==> config.mk <==
export PLATFORM = asap7
export DESIGN_NAME = tw_addr_sequencer
export DESIGN_NICKNAME = d
export VERILOG_FILES = /design/src/rtl/tw_seq_pkg.sv /design/src/rtl/tw_addr_sequencer.sv
export SDC_FILE = /design/constraint.sdc
export NUM_CORES = 1
export LEC_CHECK = 0
export BUFFER_PORTS_ARGS = -buffer_cell BUFx2_ASAP7_75t_R
export CORE_MARGIN = 1
export CORE_UTILIZATION = 51
export CORNER = BC
export CTS_CLUSTER_SIZE = 28
export DETAILED_ROUTE_END_ITERATION = 10
export GPL_TIMING_DRIVEN = 0
export PLACE_DENSITY = 0.75
export SETUP_SLACK_MARGIN = 50.0
export SLEW_MARGIN = 25
export SYNTH_ARGS = -nofsm -noshare
export SYNTH_HDL_FRONTEND = slang
export SYNTH_SLANG_ARGS = --single-unit
==> constraint.sdc <==
# times in ps, capacitances in fF
create_clock -name clk -period 161 [get_ports clk]
set_input_delay 8.05 -clock clk [delete_from_list [all_inputs] [get_ports clk]]
set_output_delay 8.05 -clock clk [all_outputs]
set_load 2 [all_outputs]
==> src/rtl/tw_seq_pkg.sv <==
// Shared types, default widths and the twiddle address mapping for the
// radix-2 DIF twiddle ROM sequencer.
package tw_seq_pkg;

  typedef enum logic [1:0] {
    IDLE  = 2'd0,
    RUN   = 2'd1,
    DRAIN = 2'd2
  } tw_state_e;

  localparam int STAGE_FFT_DEF = 8;
  localparam int ADDR_W_DEF    = STAGE_FFT_DEF - 1;
  localparam int STG_W_DEF     = $clog2(STAGE_FFT_DEF);

  // Stage s keeps the low (addr_w - s) bits of k and shifts them up by s,
  // so each stage touches every 2^s-th ROM entry; the last stage is W^0.
  function automatic logic [31:0] tw_addr(input int addr_w, input int s, input int k);
    logic [31:0] mask;
    logic [31:0] full;
    mask = (32'd1 << (addr_w - s)) - 32'd1;
    full = (32'd1 << addr_w) - 32'd1;
    return ((32'(k) & mask) << s) & full;
  endfunction

endpackage

==> src/rtl/tw_addr_sequencer.sv <==
// Issues one twiddle ROM read per unstalled cycle across every stage of an
// FFT frame and produces qualifiers aligned to the ROM's registered output.
module tw_addr_sequencer
  import tw_seq_pkg::*;
#(
  parameter int stage_FFT = STAGE_FFT_DEF,
  parameter int ADDR_W    = stage_FFT - 1,
  parameter int STG_W     = $clog2(stage_FFT)
) (
  input  logic              clk,
  input  logic              rst,
  input  logic              start,
  input  logic              stall,
  output logic              busy,
  output logic              en_rd,
  output logic [ADDR_W-1:0] rd_ptr_angle,
  output logic              tw_valid,
  output logic [STG_W-1:0]  tw_stage,
  output logic              tw_last,
  output logic              done
);

  localparam logic [ADDR_W-1:0] K_LAST = '1;
  localparam logic [STG_W-1:0]  S_LAST = STG_W'(stage_FFT - 1);

  tw_state_e         state_q, state_d;
  logic [STG_W-1:0]  s_q, s_d;
  logic [ADDR_W-1:0] k_q, k_d;
  logic              busy_q, busy_d;
  logic              done_q, done_d;
  logic              tw_valid_q, tw_valid_d;
  logic [STG_W-1:0]  tw_stage_q, tw_stage_d;
  logic              tw_last_q, tw_last_d;
  logic              issue;
  logic              last_issue;
  logic [ADDR_W-1:0] addr;

  always_comb begin
    state_d    = state_q;
    s_d        = s_q;
    k_d        = k_q;
    done_d     = 1'b0;
    issue      = 1'b0;
    last_issue = 1'b0;
    tw_valid_d = tw_valid_q;
    tw_stage_d = tw_stage_q;
    tw_last_d  = tw_last_q;

    unique case (state_q)
      IDLE: begin
        // The done cycle is spent in IDLE; a start seen there is dropped.
        if (start && !done_q) begin
          state_d = RUN;
          s_d     = '0;
          k_d     = '0;
        end
      end
      RUN: begin
        if (!stall) begin
          issue = 1'b1;
          if (k_q == K_LAST) begin
            k_d = '0;
            if (s_q == S_LAST) begin
              last_issue = 1'b1;
              s_d        = '0;
              state_d    = DRAIN;
            end else begin
              s_d = s_q + STG_W'(1);
            end
          end else begin
            k_d = k_q + ADDR_W'(1);
          end
        end
      end
      DRAIN: begin
        if (!stall) begin
          state_d = IDLE;
          done_d  = 1'b1;
        end
      end
      default: state_d = IDLE;
    endcase

    // Qualifiers track the ROM output register, which only loads when unstalled.
    if (!stall) begin
      tw_valid_d = issue;
      tw_stage_d = issue ? s_q : '0;
      tw_last_d  = last_issue;
    end

    busy_d = (state_d != IDLE) || done_d;
  end

  always_comb begin
    addr = '0;
    if (state_q == RUN) begin
      addr = ADDR_W'(tw_addr(ADDR_W, int'(s_q), int'(k_q)));
    end
  end

  always_ff @(posedge clk) begin
    if (rst) begin
      state_q    <= IDLE;
      s_q        <= '0;
      k_q        <= '0;
      busy_q     <= 1'b0;
      done_q     <= 1'b0;
      tw_valid_q <= 1'b0;
      tw_stage_q <= '0;
      tw_last_q  <= 1'b0;
    end else begin
      state_q    <= state_d;
      s_q        <= s_d;
      k_q        <= k_d;
      busy_q     <= busy_d;
      done_q     <= done_d;
      tw_valid_q <= tw_valid_d;
      tw_stage_q <= tw_stage_d;
      tw_last_q  <= tw_last_d;
    end
  end

  assign busy         = busy_q;
  assign en_rd        = issue;
  assign rd_ptr_angle = addr;
  assign tw_valid     = tw_valid_q;
  assign tw_stage     = tw_stage_q;
  assign tw_last      = tw_last_q;
  assign done         = done_q;

endmodule

== Yosys cells after proc, flatten, opt, wreduce, memory -nomap -nowiden ==
Cells that the tools add are included.

* Muxes and demuxes: 23
* Equal/unequal tests: 7
* Magnitude comparators: 0
* Shift operators: 2
* Bitwise gates (word level): 1
* Multiply operators: 0
* Div/mod/pow operators: 0
* Reduce and logical (&&, ||, !) cells: 8
* Add/subtract/negate cells: 4

{| class="wikitable"
|+ Operators with widths
! operator !! count
|-
| bitwise AND 7 x 32 -> 32 bit || 1
|-
| left shift 1 x 32 -> 32 bit, first input constant || 1
|-
| left shift 32 x 3 -> 7 bit || 1
|-
| subtractor 32 x 1 -> 32 bit, second input constant || 1
|-
| two-way mux 7 bit || 4
|-
| two-way mux 3 bit || 5
|-
| case mux 7 bit (2 select lines) || 1
|-
| two-way mux 2 bit || 5
|-
| adder 7 x 1 -> 7 bit, second input constant || 1
|-
| == test 7 bit, second input constant || 1
|-
| two-way mux 1 bit || 6
|-
| != test 2 bit, second input constant || 3
|-
| case mux 2 bit (3 select lines) || 1
|-
| case mux 3 bit (2 select lines) || 1
|-
| AND reduction 4 bit || 1
|-
| nonzero test 2 bit || 2
|-
| subtractor 3 x 3 -> 4 bit, first input constant || 1
|-
| adder 3 x 1 -> 3 bit, second input constant || 1
|-
| == test 3 bit, second input constant || 1
|-
| AND reduction 3 bit || 1
|-
| == test 2 x 1 -> 1 bit, second input constant || 1
|-
| == test 2 bit, second input constant || 1
|-
| zero test 2 bit || 1
|-
| logical AND 1 bit || 1
|-
| 2 further kinds || 2
|}

* Bits in registers: 19
* Memory bits (writable): 0
* Logic and storage cells: 53
* Memory bits (read-only): 0
* Output and inout bits: 15
* Memories: 0
* Input bits: 4
* Bits in latches: 0

== Logic depth before layout (Yosys ltp) ==
Gate-level depths: netlist of run 1.

* Depth in word-level cells: 7
* Depth in mapped cells: 6
* Mapped depth without buffers: 5

== Worst setup path after synthesis of run 1 ==
Ideal clock, no wire load.

* Kind: register to register
* From: register k_q[3]
* To: register s_q[2]
* Period minus slack after synthesis: 178.7 ps
* Setup slack: -17.7 ps
* Path buffers: 1
* Arrival time: 170.3 ps
* Stages on the path, launching flop included: 6
* Required time: 152.6 ps
* Library setup time: 8.4 ps
* Cell sequence: DFFHQNx1 OR4x1 OR5x1 BUFx6f OA211x2 OA31x2

* Word-level cells in the longest chain between the ends: 3

{| class="wikitable"
|+ Ends and longest elaborated chain
! what !! RTL line !! source
|-
| from (decl) || tw_addr_sequencer.sv:28 || <nowiki>logic [ADDR_W-1:0] k_q, k_d;</nowiki>
|-
| from (signal assigned) || tw_addr_sequencer.sv:114 || <nowiki>k_q <= k_d;</nowiki>
|-
| == test 7 bit || tw_addr_sequencer.sv:61 || <nowiki>if (k_q == K_LAST) begin</nowiki>
|-
| != test 2 bit (no line) || n/a ||
|-
| AND reduction 4 bit (no line) || n/a ||
|-
| to (signal assigned) || tw_addr_sequencer.sv:104 || <nowiki>s_q <= '0;</nowiki>
|-
| to (signal assigned) || tw_addr_sequencer.sv:113 || <nowiki>s_q <= s_d;</nowiki>
|-
| to (decl) || tw_addr_sequencer.sv:27 || <nowiki>logic [STG_W-1:0] s_q, s_d;</nowiki>
|}

Every way passes these cells.
A chain may end at the register's enable or synchronous reset.

== Worst setup path after layout of run 1 ==
* From: register s_q[0]
* To: output port rd_ptr_angle[5]

* Word-level cells in the longest chain between the ends: 6

{| class="wikitable"
|+ Ends and longest elaborated chain
! what !! RTL line !! source
|-
| subtractor 3 x 3 -> 4 bit || tw_seq_pkg.sv:20 || <nowiki>mask = (32'd1 << (addr_w - s)) - 32'd1;</nowiki>
|-
| left shift 1 x 32 -> 32 bit || tw_seq_pkg.sv:20 ||
|-
| subtractor 32 x 1 -> 32 bit || tw_seq_pkg.sv:20 ||
|-
| bitwise AND 7 x 32 -> 32 bit || tw_seq_pkg.sv:22 || <nowiki>return ((32'(k) & mask) << s) & full;</nowiki>
|-
| left shift 32 x 3 -> 7 bit * || tw_seq_pkg.sv:22 ||
|-
| two-way mux 7 bit * || tw_addr_sequencer.sv:96 || <nowiki>if (state_q == RUN) begin</nowiki>
|-
| to (decl) || tw_addr_sequencer.sv:16 || <nowiki>output logic [ADDR_W-1:0] rd_ptr_angle,</nowiki>
|}

Every way passes the cells marked *; elsewhere a longest branch is shown, timed or not.

==> metrics.md, run 1 <==
| Metric | Value |
|---|---|
| Crit path DAT | `188 ps` |
| CP Launch Type | `flop` |
| Maximum vdd drop | `12.1 mV` |
| First-pass GRT wire length | `591 um` |
| Slew of the pin with the lowest slew margin | `39.6 ps` |
| Clock Pin Slew Worst Setup and Hold Paths | `25 ps` |
| Tot Pwr | `0.000367 W` |
| Aggregate global-route resource usage | `0.0761` |
| Final Core Density | `0.714` |
| F_max | `5.10 GHz` |
| Dpl cell area | `20.2 um2` |
| Clock latency on the worst-skew pair | `34 ps` |
| Area of the core | `32.8 um2` |
| CP max stage delay | `50 ps` |
| Commonest cells in the netlist | `22 x INVx1, 19 x DFFHQNx1, 14 x AND3x1` |
| Final Cycle Share | `1.22` |
| Top Ports | `19` |
| Vias per Instance | `6.22` |
| Synth Flop Type | `DFFHQNx1` |
| Die H | `7.81 um` |
| Worst Skew | `2.31 ps` |
| Status | `complete, but fails checks` |
| # port buffers | `18` |
| Vias in the first global route | `1357` |
| Fin area | `23.4 um2` |
| Detailed placement HPWL | `247 um` |
| RSZ-0062 raised after global routing | `yes` |
| Vias | `1437` |
| Clock Path Buffers | `2` |
| Final TNS setup | `-201 ps` |
| Distinct cells, synth | `32` |
| Num CTS Buffers | `3` |
| Total power divided by cell area | `15700 nW/um2` |
| Setup Viol. Count Final | `15` |
| Largest net degree at the start of global routing | `12` |
| DRC | `0` |
| CP dominant cell by count | `OA211x2` |
| Top cell type's share of synthesized area | `0.322` |
| Area Growth Syn to Fin | `35.8%` |
| Post-layout net count | `194` |
| Worst Path Required | `153 ps` |
| Clock Root Buffer | `BUFx2` |
| Most common cell in the netlist | `INVx1` |
| Gpl congestion | `0.471` |
| Antenna diodes | `0` |
| Area leader, netlist | `DFFHQNx1` |
| Die area | `61.0 um2` |
| Synth Register Bits | `19` |
| TritonCTS Sinks | `19` |
| Row cnt | `21` |
| Die width | `7.81 um` |
| Failing checks | `negative setup slack` |
| CP Class | `flop to primary output` |
| Final hold violations | `0` |
| Drt wl/cell | `1.58 um` |
| Max H-tree Level | `1` |
| Fraction of layout instances using a drive strength above 1 | `0.534` |
| Post-synthesis net count | `150` |
| CTS tree | `built` |
| Synth async-reset ratio | `0` |
| Worst R2R Setup Slack | `-12 ps` |
| Initial core utilization | `0.526` |
| Crit path max fanout | `3` |
| CP max-delay cell | `DFFHQNx2` |
| Worst slew margin | `0.876` |
| Crit path time final | `196 ps` |
| Cell Chain, Critical Path | `BUFx6f, NAND2x1, OA211x2, OR2x2, OA211x2, BUFx3` |
| Fin worst setup slack | `-35.0 ps` |
| Type of the worst min-delay path | `primary input to flop` |
| Slew Viols, Final | `0` |
| DR iter-0 viols | `35` |
| Buffers and inverters on the worst path | `2` |
| Pleak | `18.5 nW` |
| Maxcap violations | `0` |
| Gr ovfl total | `0` |
| Synth area leaders | `DFFHQNx1 32%, AND3x1 7.1%, OA21x2 5.9%` |
| Cells after Synth | `146` |
| Mapped Area | `17.2 um2` |
| Top delay family on crit path | `compound AO/OA/AOI/OAI gates` |
| Post-detailed-route count of antenna-violating nets | `0` |
| Sequential area share after synthesis | `0.322` |
| Crit. End Element | `primary output` |
| Post-Syn Area per Cell | `0.118 um2` |
| Synthesis Warnings | `1` |
| Total length of routed wires | `364 um` |
| Drt first pass iters | `3` |
where the power goes:
part | total, W | switching [W] | internal [W]
combinational | 0.0000596 | 0.0000284 | 0.0000312
sequential | 0.000181 | 0.00000146 | 0.000180
clock | 0.000126 | 0.0000590 | 0.0000673
final cells by class:
class | instances | area (um2)
Tap cell | 42 | 1.22
Clock buffer | 4 | 0.452
Multi-Input combinational cell | 95 | 10.2
Buffer | 9 | 0.962
Inverter | 23 | 1.18
Timing Repair Buffer | 39 | 3.81
Sequential cell | 19 | 5.57
Fill cell | 162 | 9.37
what timing repair did:
action | CTS | global route
setup buffers | 17 | 1
gates resized for setup | 23 | 10
pin swaps | 15 | 5
endpoints found under the hold margin | 3 | 0
setup endpoints to repair | 27 | 31
hold buffers | 3 | 0
registers in the layout (all words and copies together), names as in the netlist:
register  cells
tw_valid      1
done          1
tw_last       1
k_q           7
state_q       2
tw_stage      3
s_q           3
busy          1
placed cells by master, fill, tap and decap left out, types with 2 or more instances in the layout:
cell,n
BUFx3,19
NAND2x1,8
AO22x2,2
AND2x2,10
OA211x2,6
OR5x1,4
OR4x2,2
DFFHQNx1,17
NOR2x1,4
INVx1,19
BUFx6f,13
OA21x2,10
OR4x1,3
OR2x2,3
AND3x1,13
DFFHQNx2,2
OAI21x1,4
OR3x1,3
BUFx2,18
AO21x1,6
kinds of logic (layout without fill, tap and decap cells):
group / Yosys count / in the layout / synth area share
AOI/OAI and AO/OA: 35 / 35 / 0.241
xor gates and xnor gates: 2 / 2 / 0.0186
buffers and inverters: 32 / 75 / 0.103
DFF: 19 / 19 / 0.322
and+or+nand+nor: 58 / 58 / 0.315
worst reg2reg max path, stage by stage, from the launching register on:
cell      delay (ps)
DFFHQNx1          48
OR4x1             35
OR5x1             32
BUFx6f            18
OA211x2           24
OA31x2            17
layer usage:
layer	global-route usage	vias to the layer above	routed length, um
M7	0	-	0
M2	0.166	756	134
M6	0	0	0
M4	0.0229	12	39
M3	0.161	81	181
M1	-	588	-
M5	0.0209	0	8
final timing paths:
| kind | from | cells past startpoint | endpoint |
|---|---|---|---|
| worst max-delay path | s_q[0]$_SDFFE_PP0P_ | 6 | rd_ptr_angle[5] |
| worst min-delay path | start | 3 | busy$_SDFF_PP0_ |
| worst max register to register | k_q[0]$_SDFFE_PP0P_ | 5 | s_q[2]$_SDFFE_PP0P_ |
| worst min register to register | k_q[4]$_SDFFE_PP0P_ | 2 | k_q[4]$_SDFFE_PP0P_ |
per-stage QoR:
stage	hold WS, ps	setup WS [ps]	cells
finish	6.00	-35.0	231
global route	4.77	-40.2	231
CTS	5.08	-34.5	230
detailed placement	21.1	-21.6	206
global placement	21.2	-20.5	206
floorplan	2.78	-15.0	146
Power figures use the tool's default switching activity.
==> run 2: changes to the inputs <==
Settings changed: MAX_ROUTING_LAYER set to M5.
==> run 2 against run 1 <==
  * The run still ends with negative setup slack unresolved
  * Die area unchanged
  * Combinational power about the same
  * Non-clock buffer count unchanged
  * Utilization unchanged
  * Cell count unchanged
  * Sequential power about the same
  * Total power about the same
  * Critical path depth unchanged
  * Count of clock-buffer cells in the layout unchanged
  * Cell area unchanged
  * Wire length up 0.55%
  * First-iteration DRC count up 31%
  * Critical endpoint unchanged
  * Largest cell class unchanged
  * Largest power group unchanged
==> metrics.md, run 2 (synthesized netlist as in run 1, its figures left out) <==
| Metric | Value |
|---|---|
| Status | `complete, but fails checks (unchanged)` |
| Failing checks | `negative setup slack (unchanged)` |
| Min-delay src | `start (unchanged)` |
| M3 Wirelength | `180 um (was 181 um)` |
| Number of flip-flops in the largest register | `7 (unchanged)` |
| Vias | `1471 (was 1437)` |
| M4 Wirelength | `38 um (was 39 um)` |
| Crit path time final | `196 ps (about the same)` |
| Fill cells | `162 (unchanged)` |
| CP Launch Type | `flop (unchanged)` |
| First-pass GRT wire length | `590 um (was 591 um)` |
| Worst slew margin | `0.876 (about the same)` |
| Final Cycle Share | `1.22 (about the same)` |
| Drt wl/cell | `1.58 um (about the same)` |
| Reg2reg start | `k_q[0]$_SDFFE_PP0P_ (unchanged)` |
| CP Class | `flop to primary output (unchanged)` |
| Total power divided by cell area | `15700 nW/um2 (about the same)` |
| Maximum vdd drop | `12.1 mV (about the same)` |
| Clock Pin Slew Worst Setup and Hold Paths | `25 ps (about the same)` |
| Worst Path Required | `153 ps (about the same)` |
| Detailed placement HPWL | `247 um (unchanged)` |
| Area Growth Syn to Fin | `35.8% (unchanged)` |
| Dpl cell area | `20.2 um2 (unchanged)` |
| Crit path DAT | `188 ps (about the same)` |
| Min Hold Slack | `5.95 ps (was 6.00 ps)` |
| TritonCTS Sinks | `19 (unchanged)` |
| Vias per Instance | `6.37 (was 6.22)` |
| Gpl congestion | `0.517 (was 0.471)` |
| # port buffers | `18 (unchanged)` |
| Largest net degree at the start of global routing | `12 (unchanged)` |
| Max H-tree Level | `1 (unchanged)` |
| Die width | `7.81 um (unchanged)` |
| Final hold violations | `0 (unchanged)` |
| Top reg by flops | `k_q (unchanged)` |
| Slew Viols, Final | `0 (unchanged)` |
| CTS tree | `built (unchanged)` |
| Drt first pass iters | `4 (was 3)` |
| Gr ovfl total | `0 (unchanged)` |
| Clock Path Buffers | `2 (unchanged)` |
| Clock Root Buffer | `BUFx2 (unchanged)` |
| Total length of routed wires | `366 um (was 364 um)` |
| Pleak | `18.5 nW (unchanged)` |
| Aggregate global-route resource usage | `0.0999 (was 0.0761)` |
| Vias in the first global route | `1355 (was 1357)` |
| Initial core utilization | `0.526 (unchanged)` |
| Setup Viol. Count Final | `15 (unchanged)` |
| Row cnt | `21 (unchanged)` |
| Crit path max fanout | `3 (unchanged)` |
| RSZ-0062 raised after global routing | `yes (unchanged)` |
| Die area | `61.0 um2 (unchanged)` |
| Type of the worst min-delay path | `primary input to flop (unchanged)` |
| Die H | `7.81 um (unchanged)` |
| Worst setup path startpoint | `s_q[0]$_SDFFE_PP0P_ (unchanged)` |
| Antenna diodes | `0 (unchanged)` |
| Worst Skew | `2.56 ps (was 2.31 ps)` |
| Area of the core | `32.8 um2 (unchanged)` |
| Slew of the pin with the lowest slew margin | `39.7 ps (was 39.6 ps)` |
| Commonest cells after routing, fill and taps aside | `19 x INVx1, 19 x BUFx3, 18 x BUFx2 (unchanged)` |
| DRC | `0 (unchanged)` |
| Fraction of layout instances using a drive strength above 1 | `0.534 (unchanged)` |
| Top Ports | `19 (unchanged)` |
| Crit. End Element | `primary output (unchanged)` |
| Fin worst setup slack | `-35.1 ps (was -35.0 ps)` |
| Maxcap violations | `0 (unchanged)` |
| Clock latency on the worst-skew pair | `34 ps (about the same)` |
| Final TNS setup | `-201 ps (about the same)` |
| Fin area | `23.4 um2 (unchanged)` |
| F_max | `5.10 GHz (about the same)` |
| Post-detailed-route count of antenna-violating nets | `0 (unchanged)` |
| Num CTS Buffers | `3 (unchanged)` |
| DR iter-0 viols | `46 (was 35)` |
| Post-layout net count | `194 (unchanged)` |
| M2 wire length | `137 um (was 134 um)` |
==> run 2: cell counts in the layout (fill, tap and decap cells not counted) <==
No cell type changed its count.
==> run 2: per-stage QoR <==
step / setup WS, ps / instances / power [W] / utilization
2_1_floorplan: -15.0 / 146 / 0.000221 / -
3_3_place_gp: -20.5 / 206 / 0.000229 / 0.615
3_5_place_dp: -21.6 / 206 / 0.000229 / 0.615
4_1_cts: -34.6 / 230 / 0.000364 / 0.705
5_1_grt: -40.1 / 231 / 0.000376 / 0.714
6_report: -35.1 / 231 / 0.000367 / 0.714
==> run 2: timing repair <==
action | CTS | global route
endpoints found under the hold margin | 3 | 0
resized for setup | 23 | 10
endpoints found under the setup margin | 27 | 31
pin swaps | 15 | 5
setup buffers | 17 | 1
hold buffers | 3 | 0
==> run 2: path summary, 6_finish.rpt <==
check	to	slack [ps]	depth (start not counted)
worst max-delay path	rd_ptr_angle[5]	-35	6
worst max register to register	s_q[2]$_SDFFE_PP0P_	-11	5
worst min register to register	k_q[4]$_SDFFE_PP0P_	54	2
worst min-delay path	busy$_SDFF_PP0_	6	3
==> run 2: critical path: stages, from the launching register on <==
cell,delay [ps]
DFFHQNx2,50
BUFx6f,16
NAND2x1,6
OA211x2,27
OR2x2,16
OA211x2,25
BUFx3,14
==> run 2: metal layers <==
metal	track usage	share of wire	vias up
M5	0.0216	0.027	0
M6	-	0	0
M2	0.173	0.37	767
M1	-	-	588
M3	0.160	0.49	102
M4	0.0174	0.10	14
M7	-	0	-
==> run 2: final cells by class <==
| cell class | count | area [um2] | share of cell area |
|---|---|---|---|
| tap | 42 | 1.22 | 0.0524 |
| buffer | 9 | 0.962 | 0.0411 |
| sequential | 19 | 5.57 | 0.238 |
| inverter | 23 | 1.18 | 0.0505 |
| clock buffer | 4 | 0.452 | 0.0193 |
| timing repair buffer | 39 | 3.81 | 0.163 |
| multi-input combinational | 95 | 10.2 | 0.436 |
==> run 2: power breakdown <==
part           leakage, nW   total, W  switching (W)  internal, W
logic                 14.9  0.0000597      0.0000284    0.0000312
clock network        0.359   0.000126      0.0000590    0.0000673
registers             3.21   0.000181     0.00000146     0.000180
==> run 3: changes to the inputs <==
Settings changed: SKIP_LAST_GASP set to 1.
==> run 3 against run 2 <==
  * Largest cell class unchanged
  * Utilization fell by 0.13 points
  * Non-clock buffer count unchanged
  * Cell area down 0.19%
  * Critical endpoint unchanged
  * Cell count stayed put
  * Register-to-register slack improved by 2 ps
  * Sequential share of layout area is essentially flat
  * Global-route usage increased by 0.16 points
  * Combinational power about the same
  * The run still ends with negative setup slack unresolved
  * Total power is 0.13% lower
  * Die area unchanged
==> metrics.md, run 3 (synthesized netlist as in run 1, its figures left out) <==
| Metric | Value |
|---|---|
| Worst slew margin | `0.876 (about the same)` |
| Fill cells | `162 (unchanged)` |
| Final Cycle Share | `1.22 (about the same)` |
| Post-layout net count | `194 (unchanged)` |
| Num CTS Buffers | `3 (unchanged)` |
| Crit path DAT | `188 ps (about the same)` |
| Drt first pass iters | `3 (was 4)` |
| Top Ports | `19 (unchanged)` |
| Die area | `61.0 um2 (unchanged)` |
| Failing checks | `negative setup slack (unchanged)` |
| Row cnt | `21 (unchanged)` |
| Gr ovfl total | `0 (unchanged)` |
| Number of flip-flops in the largest register | `7 (unchanged)` |
| Final hold violations | `0 (unchanged)` |
| Antenna diodes | `0 (unchanged)` |
| Non-Filler Instances | `231 (unchanged)` |
| Clock latency on the worst-skew pair | `35 ps (was 34 ps)` |
| Setup Viol. Count Final | `14 (was 15)` |
| Fin worst setup slack | `-34.7 ps (was -35.1 ps)` |
| Crit path max fanout | `3 (unchanged)` |
| Tot Pwr | `0.000367 W (about the same)` |
| Clock Path Buffers | `2 (unchanged)` |
| Area of the core | `32.8 um2 (unchanged)` |
| Total power divided by cell area | `15700 nW/um2 (about the same)` |
| Fraction of layout instances using a drive strength above 1 | `0.529 (was 0.534)` |
| Max H-tree Level | `1 (unchanged)` |
| Vias | `1421 (was 1471)` |
| Slew Viols, Final | `0 (unchanged)` |
| Pleak | `18.4 nW (was 18.5 nW)` |
| DR iter-0 viols | `16 (was 46)` |
| Reg area | `5.57 um2 (unchanged)` |
| DRC | `0 (unchanged)` |
| Vias in the first global route | `1368 (was 1355)` |
| Status | `complete, but fails checks (unchanged)` |
| Type of the worst min-delay path | `primary input to flop (unchanged)` |
| Cell Chain, Critical Path | `BUFx6f, NAND2x1, OA211x2, OR2x2, OA211x2, BUFx3 (unchanged)` |
| Die H | `7.81 um (unchanged)` |
| Maxcap violations | `0 (unchanged)` |
| Final TNS setup | `-199 ps (was -201 ps)` |
| Multi-input combinational cell area | `10.2 um2 (unchanged)` |
| Gr busiest metal | `M2 (unchanged)` |
| Crit path time final | `196 ps (about the same)` |
| Detailed placement HPWL | `247 um (unchanged)` |
| Worst R2R Setup Slack | `-10 ps (was -11 ps)` |
| M2 usage | `0.173 (about the same)` |
| GRT M4 Usage | `0.0201 (was 0.0174)` |
| Post-detailed-route count of antenna-violating nets | `0 (unchanged)` |
| Top reg by flops | `k_q (unchanged)` |
| Drt wl/cell | `1.58 um (about the same)` |
| # port buffers | `18 (unchanged)` |
| Slew of the pin with the lowest slew margin | `39.8 ps (was 39.7 ps)` |
| Die width | `7.81 um (unchanged)` |
| RSZ-0062 raised after global routing | `yes (unchanged)` |
| Dpl cells | `206 (unchanged)` |
| Worst Skew | `2.84 ps (was 2.56 ps)` |
| Total length of routed wires | `364 um (was 366 um)` |
| Clock Root Buffer | `BUFx2 (unchanged)` |
| Aggregate global-route resource usage | `0.102 (was 0.0999)` |
| CP max stage delay | `50 ps (about the same)` |
| Clock Pin Slew Worst Setup and Hold Paths | `25 ps (about the same)` |
| CP Launch Type | `flop (unchanged)` |
| Vias per Instance | `6.15 (was 6.37)` |
| CTS tree | `built (unchanged)` |
| First-pass GRT wire length | `597 um (was 590 um)` |
| Commonest cells after routing, fill and taps aside | `20 x INVx1, 20 x BUFx2, 17 x BUFx3, 17 x DFFHQNx1 (was 19 x INVx1, 19 x BUFx3, 18 x BUFx2)` |
| Dpl ws | `-21.6 ps (unchanged)` |
| CP max-delay cell | `DFFHQNx2 (unchanged)` |
| TritonCTS Sinks | `19 (unchanged)` |
| Maximum vdd drop | `12.1 mV (about the same)` |
| Initial core utilization | `0.526 (unchanged)` |
| Worst Path Required | `153 ps (about the same)` |
| CP Class | `flop to primary output (unchanged)` |
| Largest net degree at the start of global routing | `12 (unchanged)` |
| Area Growth Syn to Fin | `35.6% (was 35.8%)` |
| Min Hold Slack | `5.57 ps (was 5.95 ps)` |
| M3 Resource Use GR | `0.163 (was 0.160)` |
| CP dominant cell by count | `OA211x2 (unchanged)` |
| Crit. End Element | `primary output (unchanged)` |
| F_max | `5.11 GHz (was 5.10 GHz)` |
| Gpl congestion | `0.517 (unchanged)` |
[run 3: cell types whose count changed in the layout (fill, tap and decap cells not counted)]
cell,before,now
BUFx2,18,20
BUFx3,19,17
INVx1,19,20
INVx2,1,0
[run 3: final cells by class]
cell class / count / area share
clock buffers: 4 / 0.0194
repair buffers: 39 / 0.162
inverters: 23 / 0.0500
flip-flops and latches: 19 / 0.239
well taps: 42 / 0.0525
plain buffers: 9 / 0.0412
multi-input cells: 95 / 0.437
[run 3: power by group]
part	switching, W	internal, W
Sequential	0.00000145	0.000180
Combinational	0.0000285	0.0000312
Clock	0.0000586	0.0000672
[run 3: path summary, 6_finish.rpt]
check,start,endpoint,cells after the start
hold reg to reg,k_q[4]$_SDFFE_PP0P_,k_q[4]$_SDFFE_PP0P_,2
setup / recovery,s_q[0]$_SDFFE_PP0P_,rd_ptr_angle[5],6
hold / removal,start,busy$_SDFF_PP0_,3
setup reg to reg,k_q[3]$_SDFFE_PP0P_,s_q[2]$_SDFFE_PP0P_,5
[run 3: repair_timing]
item,CTS,global route
setup buffers,17,1
endpoints found under the setup margin,27,31
gates resized for setup,21,9
pin swaps,15,5
endpoints found under the hold margin,3,0
hold buffers,3,0
[run 3: metal layers]
| layer | wire (um) | share of wire |
|---|---|---|
| M2 | 141 | 0.39 |
| M4 | 30 | 0.082 |
| M5 | 10 | 0.027 |
| M3 | 182 | 0.50 |
| M6 | 0 | 0 |
| M7 | 0 | 0 |
[run 3: through the flow]
stage,util,instance area [um2]
after CTS,0.704,23.1
after global placement,0.615,20.2
after detailed placement,0.615,20.2
after floorplan,-,17.6
after global routing,0.713,23.3
final,0.713,23.3
[run 3: critical path, delay by kind of cell, from the launching register on]
family,cells,cell delay [ps]
AOI/OAI and AO/OA,2,51
and+or+nand+nor,2,22
buffers and inverters,2,30
DFF,1,50
